[src/rtl/shift_sequencer.sv]
// shift_sequencer: multi-cycle shift/rotate-by-count unit, one bit per cycle.
// Runs the counted forms of ROL/ROR/ROLC/RORC/SHL/SHR/SHRA and returns the
// result with a flag vector and write mask in the ALU's PSW bit layout.
//
// Ports:
//   clk, reset       core clock, synchronous active-high reset
//   start            request, accepted on any edge where the unit is not in RUN
//   op[2:0]          0 ROL, 1 ROR, 2 ROLC, 3 RORC, 4 SHL, 5 SHR, 6 SHRA, 7 reserved
//   size             0 = byte (bits 15:8 pass through), 1 = word
//   operand[15:0]    value to shift
//   count[7:0]       shift count, low COUNT_BITS bits used
//   cy_in            PSW CY, carry-in for ROLC/RORC
//   busy             high while in RUN
//   done             one-cycle pulse when result/flags are valid
//   result[15:0]     shifted value
//   flags_out[5:0]   {Z, S, P, V, CY, AC}
//   flags_wr[5:0]    per-flag write enable, same order as flags_out
module shift_sequencer #(
    parameter int unsigned COUNT_BITS = 5
) (
    input  logic        clk,
    input  logic        reset,
    input  logic        start,
    input  logic [2:0]  op,
    input  logic        size,
    input  logic [15:0] operand,
    input  logic [7:0]  count,
    input  logic        cy_in,
    output logic        busy,
    output logic        done,
    output logic [15:0] result,
    output logic [5:0]  flags_out,
    output logic [5:0]  flags_wr
);

    localparam int unsigned DATA_W = 16;
    localparam int unsigned FLAG_W = 6;
    localparam int unsigned OP_W   = 3;

    localparam logic [OP_W-1:0] OP_ROL  = 3'd0;
    localparam logic [OP_W-1:0] OP_ROR  = 3'd1;
    localparam logic [OP_W-1:0] OP_ROLC = 3'd2;
    localparam logic [OP_W-1:0] OP_RORC = 3'd3;
    localparam logic [OP_W-1:0] OP_SHL  = 3'd4;
    localparam logic [OP_W-1:0] OP_SHR  = 3'd5;
    localparam logic [OP_W-1:0] OP_SHRA = 3'd6;
    localparam logic [OP_W-1:0] OP_RSVD = 3'd7;

    localparam logic [FLAG_W-1:0] WR_ROT   = 6'b000110;
    localparam logic [FLAG_W-1:0] WR_SHIFT = 6'b111110;

    typedef enum logic [1:0] {
        ST_IDLE = 2'd0,
        ST_RUN  = 2'd1,
        ST_DONE = 2'd2
    } state_t;

    state_t                  state_q, state_d;
    logic [OP_W-1:0]         op_q, op_d;
    logic                    size_q, size_d;
    logic [DATA_W-1:0]       x_q, x_d;
    logic                    c_q, c_d;
    logic [COUNT_BITS-1:0]   cnt_q, cnt_d;
    logic                    orig_msb_q, orig_msb_d;
    logic                    busy_q, busy_d;
    logic                    done_q, done_d;
    logic [DATA_W-1:0]       result_q, result_d;
    logic [FLAG_W-1:0]       flags_out_q, flags_out_d;
    logic [FLAG_W-1:0]       flags_wr_q, flags_wr_d;

    logic                    step_msb_c;
    logic                    step_fill_c;
    logic                    step_left_c;
    logic [DATA_W-1:0]       step_x_c;
    logic                    step_c_c;
    logic [FLAG_W-1:0]       step_flags_c;
    logic [FLAG_W-1:0]       step_wr_c;
    logic [COUNT_BITS-1:0]   eff_cnt_c;
    logic                    accept_c;
    logic                    unused_count_c;

    assign eff_cnt_c      = count[COUNT_BITS-1:0];
    assign accept_c       = start && (state_q != ST_RUN);
    assign unused_count_c = ^count;

    // One bit step of the latched operation on x_q/c_q; byte mode keeps bits 15:8.
    always_comb begin
        step_msb_c  = size_q ? x_q[15] : x_q[7];
        step_fill_c = 1'b0;
        step_left_c = 1'b0;
        case (op_q)
            OP_ROL:  begin step_left_c = 1'b1; step_fill_c = step_msb_c; end
            OP_ROLC: begin step_left_c = 1'b1; step_fill_c = c_q;        end
            OP_SHL:  begin step_left_c = 1'b1; step_fill_c = 1'b0;       end
            OP_ROR:  step_fill_c = x_q[0];
            OP_RORC: step_fill_c = c_q;
            OP_SHRA: step_fill_c = step_msb_c;
            default: step_fill_c = 1'b0;
        endcase
        if (step_left_c) begin
            step_c_c = step_msb_c;
            step_x_c = size_q ? {x_q[14:0], step_fill_c}
                              : {x_q[15:8], x_q[6:0], step_fill_c};
        end else begin
            step_c_c = x_q[0];
            step_x_c = size_q ? {step_fill_c, x_q[15:1]}
                              : {x_q[15:8], step_fill_c, x_q[7:1]};
        end
    end

    // Final flags as they would be if this step is the last one.
    always_comb begin
        logic r_msb;
        logic r_msb1;
        logic z;
        logic p;
        logic v;
        r_msb  = size_q ? step_x_c[15] : step_x_c[7];
        r_msb1 = size_q ? step_x_c[14] : step_x_c[6];
        z      = size_q ? (step_x_c == 16'h0000) : (step_x_c[7:0] == 8'h00);
        p      = ~^step_x_c[7:0];
        v      = 1'b0;
        step_wr_c = WR_SHIFT;
        case (op_q)
            OP_ROL, OP_ROLC: begin v = r_msb ^ step_c_c; step_wr_c = WR_ROT; end
            OP_ROR, OP_RORC: begin v = r_msb ^ r_msb1;   step_wr_c = WR_ROT; end
            OP_SHL:  v = r_msb ^ step_c_c;
            OP_SHR:  v = orig_msb_q;
            default: v = 1'b0;
        endcase
        step_flags_c = {z, r_msb, p, v, step_c_c, 1'b0};
    end

    // Next-state and registered-output computation.
    always_comb begin
        state_d     = state_q;
        op_d        = op_q;
        size_d      = size_q;
        x_d         = x_q;
        c_d         = c_q;
        cnt_d       = cnt_q;
        orig_msb_d  = orig_msb_q;
        busy_d      = 1'b0;
        done_d      = 1'b0;
        result_d    = result_q;
        flags_out_d = flags_out_q;
        flags_wr_d  = flags_wr_q;

        case (state_q)
            ST_RUN: begin
                busy_d = 1'b1;
                x_d    = step_x_c;
                c_d    = step_c_c;
                cnt_d  = cnt_q - COUNT_BITS'(1);
                if (cnt_q == COUNT_BITS'(1)) begin
                    state_d     = ST_DONE;
                    busy_d      = 1'b0;
                    done_d      = 1'b1;
                    result_d    = step_x_c;
                    flags_out_d = step_flags_c;
                    flags_wr_d  = step_wr_c;
                end
            end
            default: state_d = ST_IDLE;
        endcase

        // A start in IDLE or DONE begins a new operation (back-to-back allowed).
        if (accept_c) begin
            op_d       = op;
            size_d     = size;
            x_d        = operand;
            c_d        = cy_in;
            cnt_d      = eff_cnt_c;
            orig_msb_d = size ? operand[15] : operand[7];
            if ((eff_cnt_c == '0) || (op == OP_RSVD)) begin
                state_d     = ST_DONE;
                busy_d      = 1'b0;
                done_d      = 1'b1;
                result_d    = operand;
                flags_out_d = '0;
                flags_wr_d  = '0;
            end else begin
                state_d = ST_RUN;
                busy_d  = 1'b1;
            end
        end
    end

    // State and output registers.
    always_ff @(posedge clk) begin
        if (reset) begin
            state_q     <= ST_IDLE;
            op_q        <= '0;
            size_q      <= 1'b0;
            x_q         <= '0;
            c_q         <= 1'b0;
            cnt_q       <= '0;
            orig_msb_q  <= 1'b0;
            busy_q      <= 1'b0;
            done_q      <= 1'b0;
            result_q    <= '0;
            flags_out_q <= '0;
            flags_wr_q  <= '0;
        end else begin
            state_q     <= state_d;
            op_q        <= op_d;
            size_q      <= size_d;
            x_q         <= x_d;
            c_q         <= c_d;
            cnt_q       <= cnt_d;
            orig_msb_q  <= orig_msb_d;
            busy_q      <= busy_d;
            done_q      <= done_d;
            result_q    <= result_d;
            flags_out_q <= flags_out_d;
            flags_wr_q  <= flags_wr_d;
        end
    end

    assign busy      = busy_q;
    assign done      = done_q;
    assign result    = result_q;
    assign flags_out = flags_out_q;
    assign flags_wr  = flags_wr_q;

endmodule

[config.mk]
export PLATFORM = asap7
export DESIGN_NAME = shift_sequencer
export DESIGN_NICKNAME = d
export VERILOG_FILES = /design/src/rtl/shift_sequencer.sv
export SDC_FILE = /design/constraint.sdc
export NUM_CORES = 1
export LEC_CHECK = 0
export ABC_CLOCK_PERIOD_IN_PS = 225
export BUFFER_PORTS_ARGS = -buffer_cell BUFx2_ASAP7_75t_R
export CAP_MARGIN = 20
export CORE_MARGIN = 3
export CORE_UTILIZATION = 52
export CORNER = BC
export DETAILED_ROUTE_END_ITERATION = 7
export PLACE_DENSITY_LB_ADDON = 0.2
export SLEW_MARGIN = 20
export SYNTH_ARGS = -nofsm -noshare
export SYNTH_HDL_FRONTEND = slang
export SYNTH_SLANG_ARGS = --single-unit
[constraint.sdc]
# times in ps, capacitances in fF
create_clock -name clk -period 225 [get_ports clk]
set_input_delay 45 -clock clk [delete_from_list [all_inputs] [get_ports clk]]
set_output_delay 45 -clock clk [all_outputs]
set_load 1 [all_outputs]
=== Yosys cells after proc, flatten, opt, wreduce, memory -nomap -nowiden ===
Index checks and enable logic that the tools add are counted.

* Eq/ne operators: 11
* $add $sub $neg: 1
* Reductions and logical operators: 13
* Mux-type cells: 43
* Bitwise logic cells: 2

{| class="wikitable"
|+ Operators with widths
! operator !! count
|-
| two-way mux 16 bit || 9
|-
| two-way mux 6 bit || 9
|-
| two-way mux 1 bit || 17
|-
| logical NOT 16 bit || 1
|-
| equality test 3 bit, second input constant || 4
|-
| two-way mux 5 bit || 2
|-
| logical NOT 8 bit || 1
|-
| two-way mux 2 bit || 4
|-
| XNOR reduction 8 bit || 1
|-
| equality test 3 x 2 -> 1 bit, second input constant || 2
|-
| one-hot mux 1 bit (3 select lines) || 2
|-
| OR reduction 2 bit || 3
|-
| equality test 5 x 1 -> 1 bit, second input constant || 1
|-
| logical NOT 5 bit || 1
|-
| subtractor 5 x 1 -> 5 bit, second input constant || 1
|-
| OR reduction 4 bit || 1
|-
| equality test 3 x 1 -> 1 bit, second input constant || 1
|-
| logical NOT 3 bit || 1
|-
| != test 3 bit, second input constant || 1
|-
| OR reduction 3 bit || 1
|-
| equality test 2 x 1 -> 1 bit, second input constant || 1
|-
| != test 2 x 1 -> 1 bit, second input constant || 1
|-
| nonzero test 2 bit || 1
|-
| bitwise XOR 1 bit || 2
|-
| other kinds (2) || 2
|}

* Register bits: 59
* Output and inout port bits: 30
* Bits of input ports: 32

=== Depth between registers and ports, before layout ===
Gate-level depths: netlist of the first run.

* Depth in word-level cells: 12
* Depth in mapped cells: 9
* Gate-level depth less buffers: 7

=== Least setup slack after synthesis of the first run ===
No wires, ideal clock.

* Path type: reg2reg
* From: reg cnt_q[0]
* To: reg flags_out_q[5] (netlist: flags_out[5])
* Stages on the path, launching flop included: 8
* Period minus slack after synthesis: 219.7 ps
* Slack: 5.3 ps
* Library setup time: 15.0 ps
* Path buffers: 0
* Arrival: 204.7 ps
* Data required time: 210.0 ps
* Cell sequence: DFFHQNx1 > INVx1 > AND5x1 > AND2x2 > AND4x1 > AND4x1 > AND5x1 > AO21x2

* Longest elaborated chain between the ends: 5

{| class="wikitable"
|+ RTL lines
! element !! RTL line !! text
|-
| start: declaration || 63 || <nowiki>logic [COUNT_BITS-1:0] cnt_q, cnt_d;</nowiki>
|-
| start signal: assignment || 210 || <nowiki>cnt_q <= cnt_d;</nowiki>
|-
| equality test 5 x 1 -> 1 bit (*) || 155 || <nowiki>if (cnt_q == COUNT_BITS'(1)) begin</nowiki>
|-
| two-way mux 6 bit (*) || 155 ||
|-
| two-way mux 6 bit (*) || 149 || <nowiki>case (state_q)</nowiki>
|-
| two-way mux 6 bit || 175 || <nowiki>if ((eff_cnt_c == '0) || (op == OP_RSVD)) begin</nowiki>
|-
| two-way mux 6 bit (*) || 168 || <nowiki>if (accept_c) begin</nowiki>
|-
| end signal: assignment || 215 || <nowiki>flags_out_q <= flags_out_d;</nowiki>
|-
| end: declaration || 68 || <nowiki>logic [FLAG_W-1:0] flags_out_q, flags_out_d;</nowiki>
|}

Every way passes the cells marked *; elsewhere a longest branch is shown, timed or not.
A chain may end at the register's enable or synchronous reset.

=== Final worst setup path of the first run ===
* From: reg op_q[2]
* To: reg flags_out_q[5] (netlist: flags_out[5])

* Longest elaborated chain between the ends: 11

{| class="wikitable"
|+ RTL lines
! element !! RTL line !! text
|-
| start: declaration || 59 || <nowiki>logic [OP_W-1:0] op_q, op_d;</nowiki>
|-
| start signal: assignment || 206 || <nowiki>op_q <= op_d;</nowiki>
|-
| equality test 3 x 2 -> 1 bit (tied with other cells) || 91 || <nowiki>case (op_q)</nowiki>
|-
| OR reduction 2 bit (no source line) || n/a ||
|-
| one-hot mux 1 bit (3 select lines) || 91 ||
|-
| two-way mux 16 bit (on tied branches) || 102, 106 ||
|-
| two-way mux 16 bit (*) || 100 || <nowiki>if (step_left_c) begin</nowiki>
|-
| logical NOT 16 bit or logical NOT 8 bit (tied branches) || 120 || <nowiki>z = size_q ? (step_x_c == 16'h0000) : (step_x_c[7:0] == 8'h00);</nowiki>
|-
| two-way mux 1 bit (*) || 120 ||
|-
| two-way mux 6 bit (*) || 155 ||
|-
| two-way mux 6 bit (*) || 149 ||
|-
| two-way mux 6 bit || 175 ||
|-
| two-way mux 6 bit (*) || 168 ||
|}

Marked as above.

==> summary.md, run 1 <==
| Metric | Value |
|---|---|
| Outcome | `finished, final reports clean` |
| Initial core utilization | `0.5513` |
| Clk_skew | `3.231 ps` |
| Synthesized flop and latch total | `59` |
| Root buf cell | `BUFx2` |
| N_diodes | `0` |
| CTS tree | `built` |
| Most common cell after layout, fill and taps aside | `BUFx2` |
| Count of final hold-check violations | `0` |
| Setup CP Type | `flop to flop` |
| Leak Pwr | `0.03870 uW` |
| First-pass GRT wire length | `1.882 mm` |
| Nets | `525` |
| First-pass iteration count of the detailed router | `3` |
| Die H | `15.95 um` |
| Share of cells above drive strength 1 | `0.4588` |
| Top-area cell type share of the netlist area | `0.3342` |
| Pin count of the biggest net entering global routing | `42` |
| Global-route usage over all layers | `0.05811` |
| Clock-pin slew on the worst setup and hold paths | `22 ps` |
| Fraction of registers with async set/reset | `0` |
| DR top layer | `M5` |
| Crit path max fanout | `8` |
| Area of the core | `93.38 um^2` |
| Rows | `35` |
| Cell Area, Synth | `51.48 um^2` |
| Fin crit period | `222.2 ps` |
| Number of max-cap violations | `0` |
| Bufs on Longest Clock Path | `2` |
| Worst-skew pair later-pin latency | `45 ps` |
| Post-route ant nets | `0` |
| Hold Crit Class | `input port to flop` |
| Hold_sp | `count[4]` |
| Vias | `4054` |
| Filler cells | `539` |
| RR Startpoint | `op_q[2]$_SDFFE_PP0P_` |
| Cells after synthesis | `413` |
| Clock Sinks | `59` |
| Commonest cells after routing, fill and taps aside | `68 x BUFx2, 59 x DFFHQNx1, 42 x INVx1, 40 x NAND2x1, 36 x OA21x2` |
| Power per cell area | `18170 nW/um^2` |
| DR WL M4 | `144 um` |
| DRC violations left | `0` |
| Main synth FF type | `DFFHQNx1` |
| Fin crit share | `0.9877` |
| Max Fclk | `4500 MHz` |
| Num CTS Buffers | `9` |
| Worst R2R Path Depth | `8` |
| Setup_tns | `0 ps` |
| Seq/Total Area, Yosys | `0.3342` |
| Overflow after GRT | `0` |
| Required @ worst endpoint | `263 ps` |
| Biggest area consumer among synthesized cells | `DFFHQNx1` |
| Die area | `254.4 um^2` |
| Maximum vdd drop | `5.995 mV` |
| Area contributors post-synth | `DFFHQNx1 33%, OA21x2 7.1%, AOI211x1 6.8%` |
| Worst path slowest cell | `DFFHQNx1` |
| Setup repair after global routing missed its margin | `false` |
| Reg2reg end | `flags_out[5]$_SDFF_PP0_` |
| Critical path's largest stage delay | `48 ps` |
| Routed wl M3 | `542 um` |
| Die width | `15.95 um` |
| Synthesis Warnings | `1` |
| DP HPWL | `906.1 um` |
| Crit. Startpoint | `op_q[2]$_SDFFE_PP0P_` |
| Worst slew margin | `0.7094` |
| Hold Path Sink | `cnt_q[4]$_SDFFE_PP0P_` |
| H-Tree Depth | `3` |
| Iteration-0 DRC Markers | `100` |
| Core Util, Final | `0.6484` |
| Worst Hold Depth | `4` |
| CP startpoint kind | `flop` |
| Sequential cell area | `17.20 um^2` |
| WP data arrival | `260 ps` |
| Worst setup EP type | `flop` |
| Slew Viols, Final | `0` |
| Routed vias/inst | `7.150` |
| Most frequent cell on the critical path | `AND4x1` |
| Multi-input gate area | `29.98 um^2` |
| Crit-path cells | `BUFx3 -> OAI21x1 -> BUFx6f -> AO21x1 -> AND4x1 -> AND4x1 -> AND5x1 -> AO21x2` |
| Area grow syn2layout | `17.62%` |
| Vias in the first global route | `3718` |
| Routed wire per std cell | `2.164 um` |
| Count of final setup violators | `0` |
| Mapped Avg Cell Area | `0.1247 um^2` |
| Post-route M2 wirelength | `470 um` |
| Internal reg-to-reg setup slack | `3 ps` |
| I/O pin cnt | `62` |
| Yosys cell types | `35` |
| Final wirelength | `1.227 mm` |
| Worst-margin pin slew | `93.00 ps` |
| Final GP Congestion | `0.5572` |
| Port Buffers | `58` |
| Syn Nets | `445` |
sequential cells by signal (all words and copies together), names as in the netlist:
| register | count |
|---|---|
| flags_out | 6 |
| result | 16 |
| busy | 1 |
| c_q | 1 |
| size_q | 1 |
| cnt_q | 5 |
| done | 1 |
| flags_wr | 6 |
| x_q | 16 |
| op_q | 3 |
| orig_msb_q | 1 |
| state_q | 2 |
how the worst max path moves through the flow:
stage / slack [ps] / endpoint / cells after the start
after detailed placement: 2 / result[14]$_SDFF_PP0_ / 8
after global routing: 0.01 / flags_out[2]$_SDFF_PP0_ / 8
after global placement: 4 / result[14]$_SDFF_PP0_ / 8
final: 3 / flags_out[5]$_SDFF_PP0_ / 8
after floorplan: 5 / flags_out[5]$_SDFF_PP0_ / 7
after CTS: 6 / flags_out[2]$_SDFF_PP0_ / 8
power by group:
group          leakage, uW  total, uW  switching, uW  internal, uW
Clock             0.000832        248            144           103
Combinational       0.0283        389            181           208
Sequential         0.00960        463           28.8           435
worst max-delay path, delay by kind of cell, from the launching register on:
family	cells	cell delay, ps
simple gates	3	75
buf+inv	2	38
compound gates	3	53
flops	1	48
metal layers:
| layer | up-vias | global-route usage |
|---|---|---|
| M7 | - | 0 |
| M2 | 2171 | 0.1277 |
| M1 | 1577 | - |
| M3 | 259 | 0.1059 |
| M5 | 0 | 0.02368 |
| M6 | 0 | 0 |
| M4 | 47 | 0.02691 |
repair_timing:
action | 4_1_cts | 5_1_grt
hold buffers | 0 | 0
hold endpoints to repair | 0 | 0
setup buffers | 0 | 1
setup endpoints to repair | 0 | 2
resized for setup | 0 | 1
cell type report:
class | instances | share of cell area
clock inverter | 1 | 0.001204
tap | 70 | 0.03371
clock buffer | 14 | 0.01974
multi-input combinational | 282 | 0.4951
sequential | 59 | 0.2841
timing repair buffer | 99 | 0.1358
inverter | 42 | 0.03034
stage by stage:
step | hold WS [ps] | total power (uW) | cells | cell area (um^2) | setup WS [ps]
after floorplan | 35.19 | 777.7 | 413 | 51.48 | 5.297
after global placement | 36.09 | 859.3 | 551 | 59.18 | 4.079
after detailed placement | 36.30 | 863.3 | 551 | 59.18 | 1.538
after CTS | 19.47 | 1102 | 566 | 60.45 | 5.957
after global routing | 17.77 | 1132 | 567 | 60.55 | 0.01490
final | 20.60 | 1100 | 567 | 60.55 | 2.774
cell usage after synthesis, types with 2 or more instances:
library cell / number
AOI22x1: 2
OA211x2: 28
BUFx6f: 3
OA21x2: 36
NOR2x1: 28
AO32x1: 4
AND3x1: 2
BUFx3: 2
AOI211x1: 20
OR3x1: 5
OR2x2: 5
XNOR2x2: 5
NAND2x1: 40
XOR2x2: 3
AO21x2: 2
AND5x1: 2
DFFHQNx1: 59
OR4x1: 4
OAI21x1: 6
OAI22x1: 3
AND2x2: 32
AND4x1: 6
AO21x1: 35
INVx1: 42
BUFx2: 24
AOI21x1: 5
NAND3x1: 2
kinds of logic after synthesis:
logic type,count (synthesis),synth area share
compound gates,145,0.3271
xor+xnor,10,0.03172
buf+inv,72,0.08383
flops,59,0.3342
simple gates,127,0.2232
Power figures use the tool's default switching activity.
==> run 2: changes to the inputs <==
--- a/config.mk
+++ b/config.mk
@@ -8,8 +8,10 @@
 export ABC_CLOCK_PERIOD_IN_PS = 225
 export BUFFER_PORTS_ARGS = -buffer_cell BUFx2_ASAP7_75t_R
 export CAP_MARGIN = 20
+export CELL_PAD_IN_SITES_DETAIL_PLACEMENT = 0
+export CELL_PAD_IN_SITES_GLOBAL_PLACEMENT = 1
 export CORE_MARGIN = 3
-export CORE_UTILIZATION = 52
+export CORE_UTILIZATION = 41
 export CORNER = BC
 export DETAILED_ROUTE_END_ITERATION = 7
 export PLACE_DENSITY_LB_ADDON = 0.2
==> run 2 against run 1 <==
Maximum frequency rose by 1.6%. Die area rose by 16%. Critical path depth is the same. Utilization is 13 points lower. Design area rose by 2.9%. Register-to-register slack gained 3 ps. Via count fell by 2.0%. Combinational power up 2%. Critical path type unchanged.
==> summary.md, run 2 (synthesis gave the netlist of run 1 again) <==
| Metric | Value |
|---|---|
| I/O pin cnt | `62 (unchanged)` |
| H-Tree Depth | `3 (unchanged)` |
| Filler cells | `643 (+19%)` |
| N_diodes | `0 (unchanged)` |
| Worst-skew pair later-pin latency | `47 ps (+2 ps)` |
| Worst slew margin | `0.7300 (+0.02067)` |
| Number of max-cap violations | `0 (unchanged)` |
| Hold Crit Class | `input port to flop` |
| Die width | `17.21 um (+7.9%)` |
| Clk_skew | `2.818 ps (-0.4128 ps)` |
| Crit path max fanout | `6 (-2)` |
| Setup CP Type | `flop to flop` |
| Pin count of the biggest net entering global routing | `43 (+2.4%)` |
| Crit. Startpoint | `op_q[2]$_SDFFE_PP0P_` |
| Reg2reg end | `flags_out[2]$_SDFF_PP0_` |
| Dpl ws | `2.039 ps (+0.5013 ps)` |
| Setup_tns | `0 ps (unchanged)` |
| Fin crit period | `218.8 ps (-3.427 ps)` |
| First-pass iteration count of the detailed router | `4 (+1)` |
| Die H | `17.21 um (+7.9%)` |
| Worst R2R Path Depth | `8 (unchanged)` |
| Final wirelength | `1.230 mm (+0.24%)` |
| Crit path capture | `flags_out[2]$_SDFF_PP0_` |
| DP HPWL | `922.2 um (+1.8%)` |
| DRC violations left | `0 (unchanged)` |
| Die area | `296.0 um^2 (+16%)` |
| Clock Sinks | `59 (unchanged)` |
| Most common cell after layout, fill and taps aside | `DFFHQNx1` |
| Final worst setup slack | `6.201 ps (+3.427 ps)` |
| Leak Pwr | `0.04027 uW (+4.1%)` |
| Hold_sp | `op[2]` |
| Clock-pin slew on the worst setup and hold paths | `16 ps (-6 ps)` |
| Overflow after GRT | `0 (unchanged)` |
| Global-route usage over all layers | `0.05074 (-0.007369)` |
| Setup repair after global routing missed its margin | `true` |
| Commonest cells after routing, fill and taps aside | `59 x DFFHQNx1, 58 x BUFx2, 44 x BUFx3, 42 x INVx1, 40 x NAND2x1` |
| Count of final hold-check violations | `0 (unchanged)` |
| Final GP Congestion | `0.5385 (-3.4%)` |
| Worst setup EP type | `flop` |
| CP top delay family | `compound AO/OA/AOI/OAI gates` |
| Critical path's largest stage delay | `47 ps (about the same)` |
| Crit-path cells | `OA21x2 -> BUFx6f -> AND2x2 -> OR3x1 -> AO22x2 -> XNOR2x1 -> OA211x2 -> AOI211x1` |
| Routed wire per std cell | `2.095 um (-3.2%)` |
| Outcome | `finished, final reports clean` |
| Routed vias/inst | `6.767 (-5.4%)` |
| CP Depth | `8 (unchanged)` |
| Bufs on Longest Clock Path | `2 (unchanged)` |
| First-pass GRT wire length | `1.938 mm (+3.0%)` |
| Maximum vdd drop | `10.41 mV (+74%)` |
| Worst path slowest cell | `DFFHQNx1` |
| RR Startpoint | `op_q[2]$_SDFFE_PP0P_` |
| Required @ worst endpoint | `261 ps (-2 ps)` |
| Count of final setup violators | `0 (unchanged)` |
| Share of cells above drive strength 1 | `0.4694 (+0.01068)` |
| Root buf cell | `BUFx4` |
| Fin crit share | `0.9724 (-0.01523)` |
| Iteration-0 DRC Markers | `83 (-17%)` |
| WP data arrival | `255 ps (-5 ps)` |
| Rows | `40 (+14%)` |
| CTS tree | `built` |
| Num CTS Buffers | `9 (unchanged)` |
| Port Buffers | `58 (unchanged)` |
| Worst-margin pin slew | `86.38 ps (-6.614 ps)` |
| CP startpoint kind | `flop` |
| Internal reg-to-reg setup slack | `6 ps (+3 ps)` |
| Slew Viols, Final | `0 (unchanged)` |
| Nets | `534 (+1.7%)` |
| Vias | `3972 (-2.0%)` |
| Max Fclk | `4570 MHz (+1.6%)` |
| Area grow syn2layout | `21.01%` |
| Post-route ant nets | `0 (unchanged)` |
| Area of the core | `120.7 um^2 (+29%)` |
| Initial core utilization | `0.4265 (-0.1248)` |
| Power per cell area | `19700 nW/um^2 (+8.4%)` |
| Worst path buffer plus inverter count | `1 (-1)` |
| Vias in the first global route | `3687 (-0.83%)` |
[run 2: cell count changes in the layout (fill, tap and decap cells not counted), sizes merged]
cell / previous run / this run
INV: 43 / 44
BUF: 113 / 122
[run 2: metrics by stage]
| step | area, um^2 | total power [uW] | instances | util | hold WS [ps] |
|---|---|---|---|---|---|
| after floorplan | 51.48 | 777.7 | 413 | - | 35.19 |
| after global placement | 59.53 | 862.1 | 563 | 0.4931 | 35.99 |
| after detailed placement | 59.53 | 863.8 | 563 | 0.4931 | 36.54 |
| after CTS | 61.53 | 1222 | 579 | 0.5097 | 16.88 |
| after global routing | 62.30 | 1265 | 587 | 0.5161 | 15.50 |
| final | 62.30 | 1227 | 587 | 0.5161 | 18.93 |
[run 2: worst register-to-register path, stage by stage, from the launching register on]
cell and delay, ps:
DFFHQNx1 47, OA21x2 30, BUFx6f 19, AND2x2 14
OR3x1 26, AO22x2 23, XNOR2x1 14, OA211x2 23
AOI211x1 10
[run 2: cell type report]
cell class	instances	area (um^2)	area share
Clock inverter	2	0.1458	0.002340
Clock buffer	14	1.852	0.02972
Multi-Input combinational cell	282	29.98	0.4812
Tap cell	80	2.333	0.03744
Inverter	42	1.837	0.02949
Timing Repair Buffer	108	8.952	0.1437
Sequential cell	59	17.20	0.2762
[run 2: worst min path at each step]
stage,cells past startpoint,endpoint,slack [ps]
2_1_floorplan,1,flags_wr[1]$_SDFF_PP0_,35
3_3_place_gp,1,flags_wr[1]$_SDFF_PP0_,36
3_5_place_dp,1,flags_wr[1]$_SDFF_PP0_,37
4_1_cts,2,op_q[2]$_SDFFE_PP0P_,17
5_1_grt,2,op_q[2]$_SDFFE_PP0P_,16
6_report,2,op_q[2]$_SDFFE_PP0P_,19
[run 2: routing by layer]
metal	vias to the layer above	global-route usage	routed length, um
M3	174	0.08874	540
M5	0	0.02704	79
M2	2144	0.1118	502
M4	56	0.02206	108
M7	-	0	0
M6	0	0	0
M1	1598	-	-
[run 2: power by group]
| part | switching, uW | internal [uW] | leakage [uW] | total [uW] |
|---|---|---|---|---|
| registers | 29.0 | 437 | 0.00960 | 466 |
| logic | 179 | 216 | 0.0290 | 395 |
| clock network | 156 | 210 | 0.00164 | 366 |
[run 2: repair_timing]
item | 4_1_cts | 5_1_grt
setup buffers | 0 | 8
gates resized for setup | 0 | 1
setup endpoints to repair | 0 | 4
hold buffers | 0 | 0
==> run 3: changes to the inputs <==
--- a/config.mk
+++ b/config.mk
@@ -10,6 +10,7 @@
 export CAP_MARGIN = 20
 export CELL_PAD_IN_SITES_DETAIL_PLACEMENT = 0
 export CELL_PAD_IN_SITES_GLOBAL_PLACEMENT = 1
+export CORE_ASPECT_RATIO = 1.4
 export CORE_MARGIN = 3
 export CORE_UTILIZATION = 41
 export CORNER = BC
==> run 3 against run 2 <==
Non-clock buffer count decreased by 8. Wire length increased by 4.1%. Final cell count increased by 1.4%. First-iteration DRC count decreased by 28%. Global-route usage increased by 0.12 points. Critical path depth unchanged. Sequential power about the same. Hold slack got worse by 1.2 ps. Clock skew decreased by 0.070 ps. Register-to-register slack got worse by 2 ps. Die area increased by 0.64%. Critical endpoint unchanged. Highest routed layer unchanged.
==> summary.md, run 3 (synthesis gave the netlist of run 1 again) <==
| Metric | Value |
|---|---|
| Final GP Congestion | `0.5834 (+8.3%)` |
| Commonest cells after routing, fill and taps aside | `59 x DFFHQNx1, 58 x BUFx2, 42 x INVx1, 40 x NAND2x1, 36 x OA21x2` |
| Maximum vdd drop | `5.124 mV (-51%)` |
| Worst path buffer plus inverter count | `1 (unchanged)` |
| Count of final setup violators | `0 (unchanged)` |
| Routed wire per std cell | `2.153 um (+2.7%)` |
| CP top delay family | `compound AO/OA/AOI/OAI gates` |
| Worst-margin pin slew | `91.88 ps (+5.492 ps)` |
| Routed wl M3 | `627 um (+16%)` |
| Crit path max fanout | `8 (+2)` |
| First-pass GRT wire length | `1.973 mm (+1.8%)` |
| Dpl ws | `1.627 ps (-0.4121 ps)` |
| Nets | `526 (-1.5%)` |
| Slew Viols, Final | `0 (unchanged)` |
| First-pass iteration count of the detailed router | `4 (unchanged)` |
| Die area | `297.9 um^2 (+0.64%)` |
| Post-Layout Cell Count | `595 (+1.4%)` |
| Worst-skew pair later-pin latency | `46 ps (about the same)` |
| CTS tree | `built` |
| Worst path slowest cell | `DFFHQNx1` |
| Share of cells above drive strength 1 | `0.4609 (-0.008506)` |
| WP data arrival | `257 ps (+2 ps)` |
| Clock Sinks | `59 (unchanged)` |
| Clk_skew | `2.748 ps (-0.06983 ps)` |
| CP startpoint kind | `flop` |
| Setup CP Type | `flop to flop` |
| Area of the core | `121.8 um^2 (+0.87%)` |
| DP HPWL | `997.9 um (+8.2%)` |
| Vias in the first global route | `3710 (+0.62%)` |
| Critical path's largest stage delay | `46 ps (about the same)` |
| Iteration-0 DRC Markers | `60 (-28%)` |
| Fin crit share | `0.9811 (+0.008646)` |
| Die width | `15.47 um (-10%)` |
| Most common cell after layout, fill and taps aside | `DFFHQNx1` |
| Outcome | `finished, final reports clean` |
| Leak Pwr | `0.04001 uW (-0.65%)` |
| Overflow after GRT | `0 (unchanged)` |
| Root buf cell | `BUFx4` |
| Setup repair after global routing missed its margin | `false` |
| Bufs on Longest Clock Path | `2 (unchanged)` |
| Worst setup EP type | `flop` |
| Num CTS Buffers | `9 (unchanged)` |
| Count of final hold-check violations | `0 (unchanged)` |
| I/O pin cnt | `62 (unchanged)` |
| Hold Crit Class | `input port to flop` |
| Cell total after placement | `577 (+2.5%)` |
| Pin count of the biggest net entering global routing | `43 (unchanged)` |
| Setup_tns | `0 ps (unchanged)` |
| Die H | `19.26 um (+12%)` |
| Fin crit period | `220.7 ps (+1.945 ps)` |
| Initial core utilization | `0.4228 (-0.003677)` |
| Crit-path cells | `OA21x2 -> BUFx6f -> AND2x2 -> OR3x1 -> AO22x2 -> XNOR2x1 -> OA211x2 -> AOI211x1` |
| Area grow syn2layout | `21.27%` |
| Worst slew margin | `0.7129 (-0.01716)` |
| Number of max-cap violations | `0 (unchanged)` |
| Max Fclk | `4530 MHz (-0.88%)` |
| Power per cell area | `20190 nW/um^2 (+2.5%)` |
| Required @ worst endpoint | `261 ps (about the same)` |
| Clock-pin slew on the worst setup and hold paths | `16 ps (about the same)` |
| Rows | `48 (+20%)` |
| Post-CTS Hold Buffers | `0 (unchanged)` |
| DR WL M4 | `114 um (+5.6%)` |
| Final worst setup slack | `4.256 ps (-1.945 ps)` |
| Global-route usage over all layers | `0.05195 (+0.001214)` |
| H-Tree Depth | `3 (unchanged)` |
| Port Buffers | `58 (unchanged)` |
| Routed vias/inst | `6.600 (-2.5%)` |
| Post-route ant nets | `0 (unchanged)` |
| DRC violations left | `0 (unchanged)` |
| N_diodes | `0 (unchanged)` |
| Post-route M2 wirelength | `474 um (-5.6%)` |
| Final wirelength | `1.281 mm (+4.1%)` |
| Vias | `3927 (-1.1%)` |
==> run 3: layout make-up <==
class	count	area, um^2
fill	687	59.34
inverter	42	1.837
sequential	59	17.20
multi-input combinational	282	29.98
timing repair buffer	100	8.369
clock buffer	15	2.172
clock inverter	1	0.07290
tap	96	2.799
==> run 3: report_power, final <==
| group | total [uW] | leakage [uW] | internal [uW] | switching, uW |
|---|---|---|---|---|
| Sequential | 466 | 0.00960 | 437 | 29.0 |
| Clock | 403 | 0.00191 | 248 | 155 |
| Combinational | 392 | 0.0285 | 209 | 182 |
==> run 3: worst paths after layout <==
path	start	endpoint	slack, ps	cells past startpoint
setup reg to reg	op_q[2]$_SDFFE_PP0P_	flags_out[2]$_SDFF_PP0_	4	8
hold / removal	reset	orig_msb_q$_SDFFE_PP0P_	18	2
setup / recovery	op_q[2]$_SDFFE_PP0P_	flags_out[2]$_SDFF_PP0_	4	8
hold reg to reg	flags_wr[1]$_SDFF_PP0_	flags_wr[1]$_SDFF_PP0_	36	1
==> run 3: metrics by stage <==
stage / utilization / power, uW / hold WS [ps] / instance area [um^2]
after global routing: 0.5127 / 1295 / 16.07 / 62.43
final: 0.5127 / 1260 / 17.71 / 62.43
after global placement: 0.4927 / 865.5 / 36.05 / 60.00
after CTS: 0.5111 / 1262 / 17.05 / 62.24
after detailed placement: 0.4927 / 867.4 / 36.24 / 60.00
after floorplan: - / 777.7 / 35.19 / 51.48
==> run 3: per-layer routing <==
metal	GRT usage	up-vias	share of wire
M7	0	-	0
M6	0	0	0
M5	0.02208	0	0.050
M4	0.02312	40	0.089
M3	0.1050	176	0.49
M2	0.1023	2132	0.37
M1	-	1579	-
==> run 3: worst register-to-register path, stage delays in order, from the launching register on <==
cell,delay [ps]
DFFHQNx1,46
OA21x2,31
BUFx6f,20
AND2x2,13
OR3x1,26
AO22x2,23
XNOR2x1,14
OA211x2,25
AOI211x1,12
==> run 3: timing repair <==
| item | CTS | global route |
|---|---|---|
| setup endpoints to repair | 0 | 1 |
| setup buffers | 0 | 2 |
| gates resized for setup | 0 | 1 |
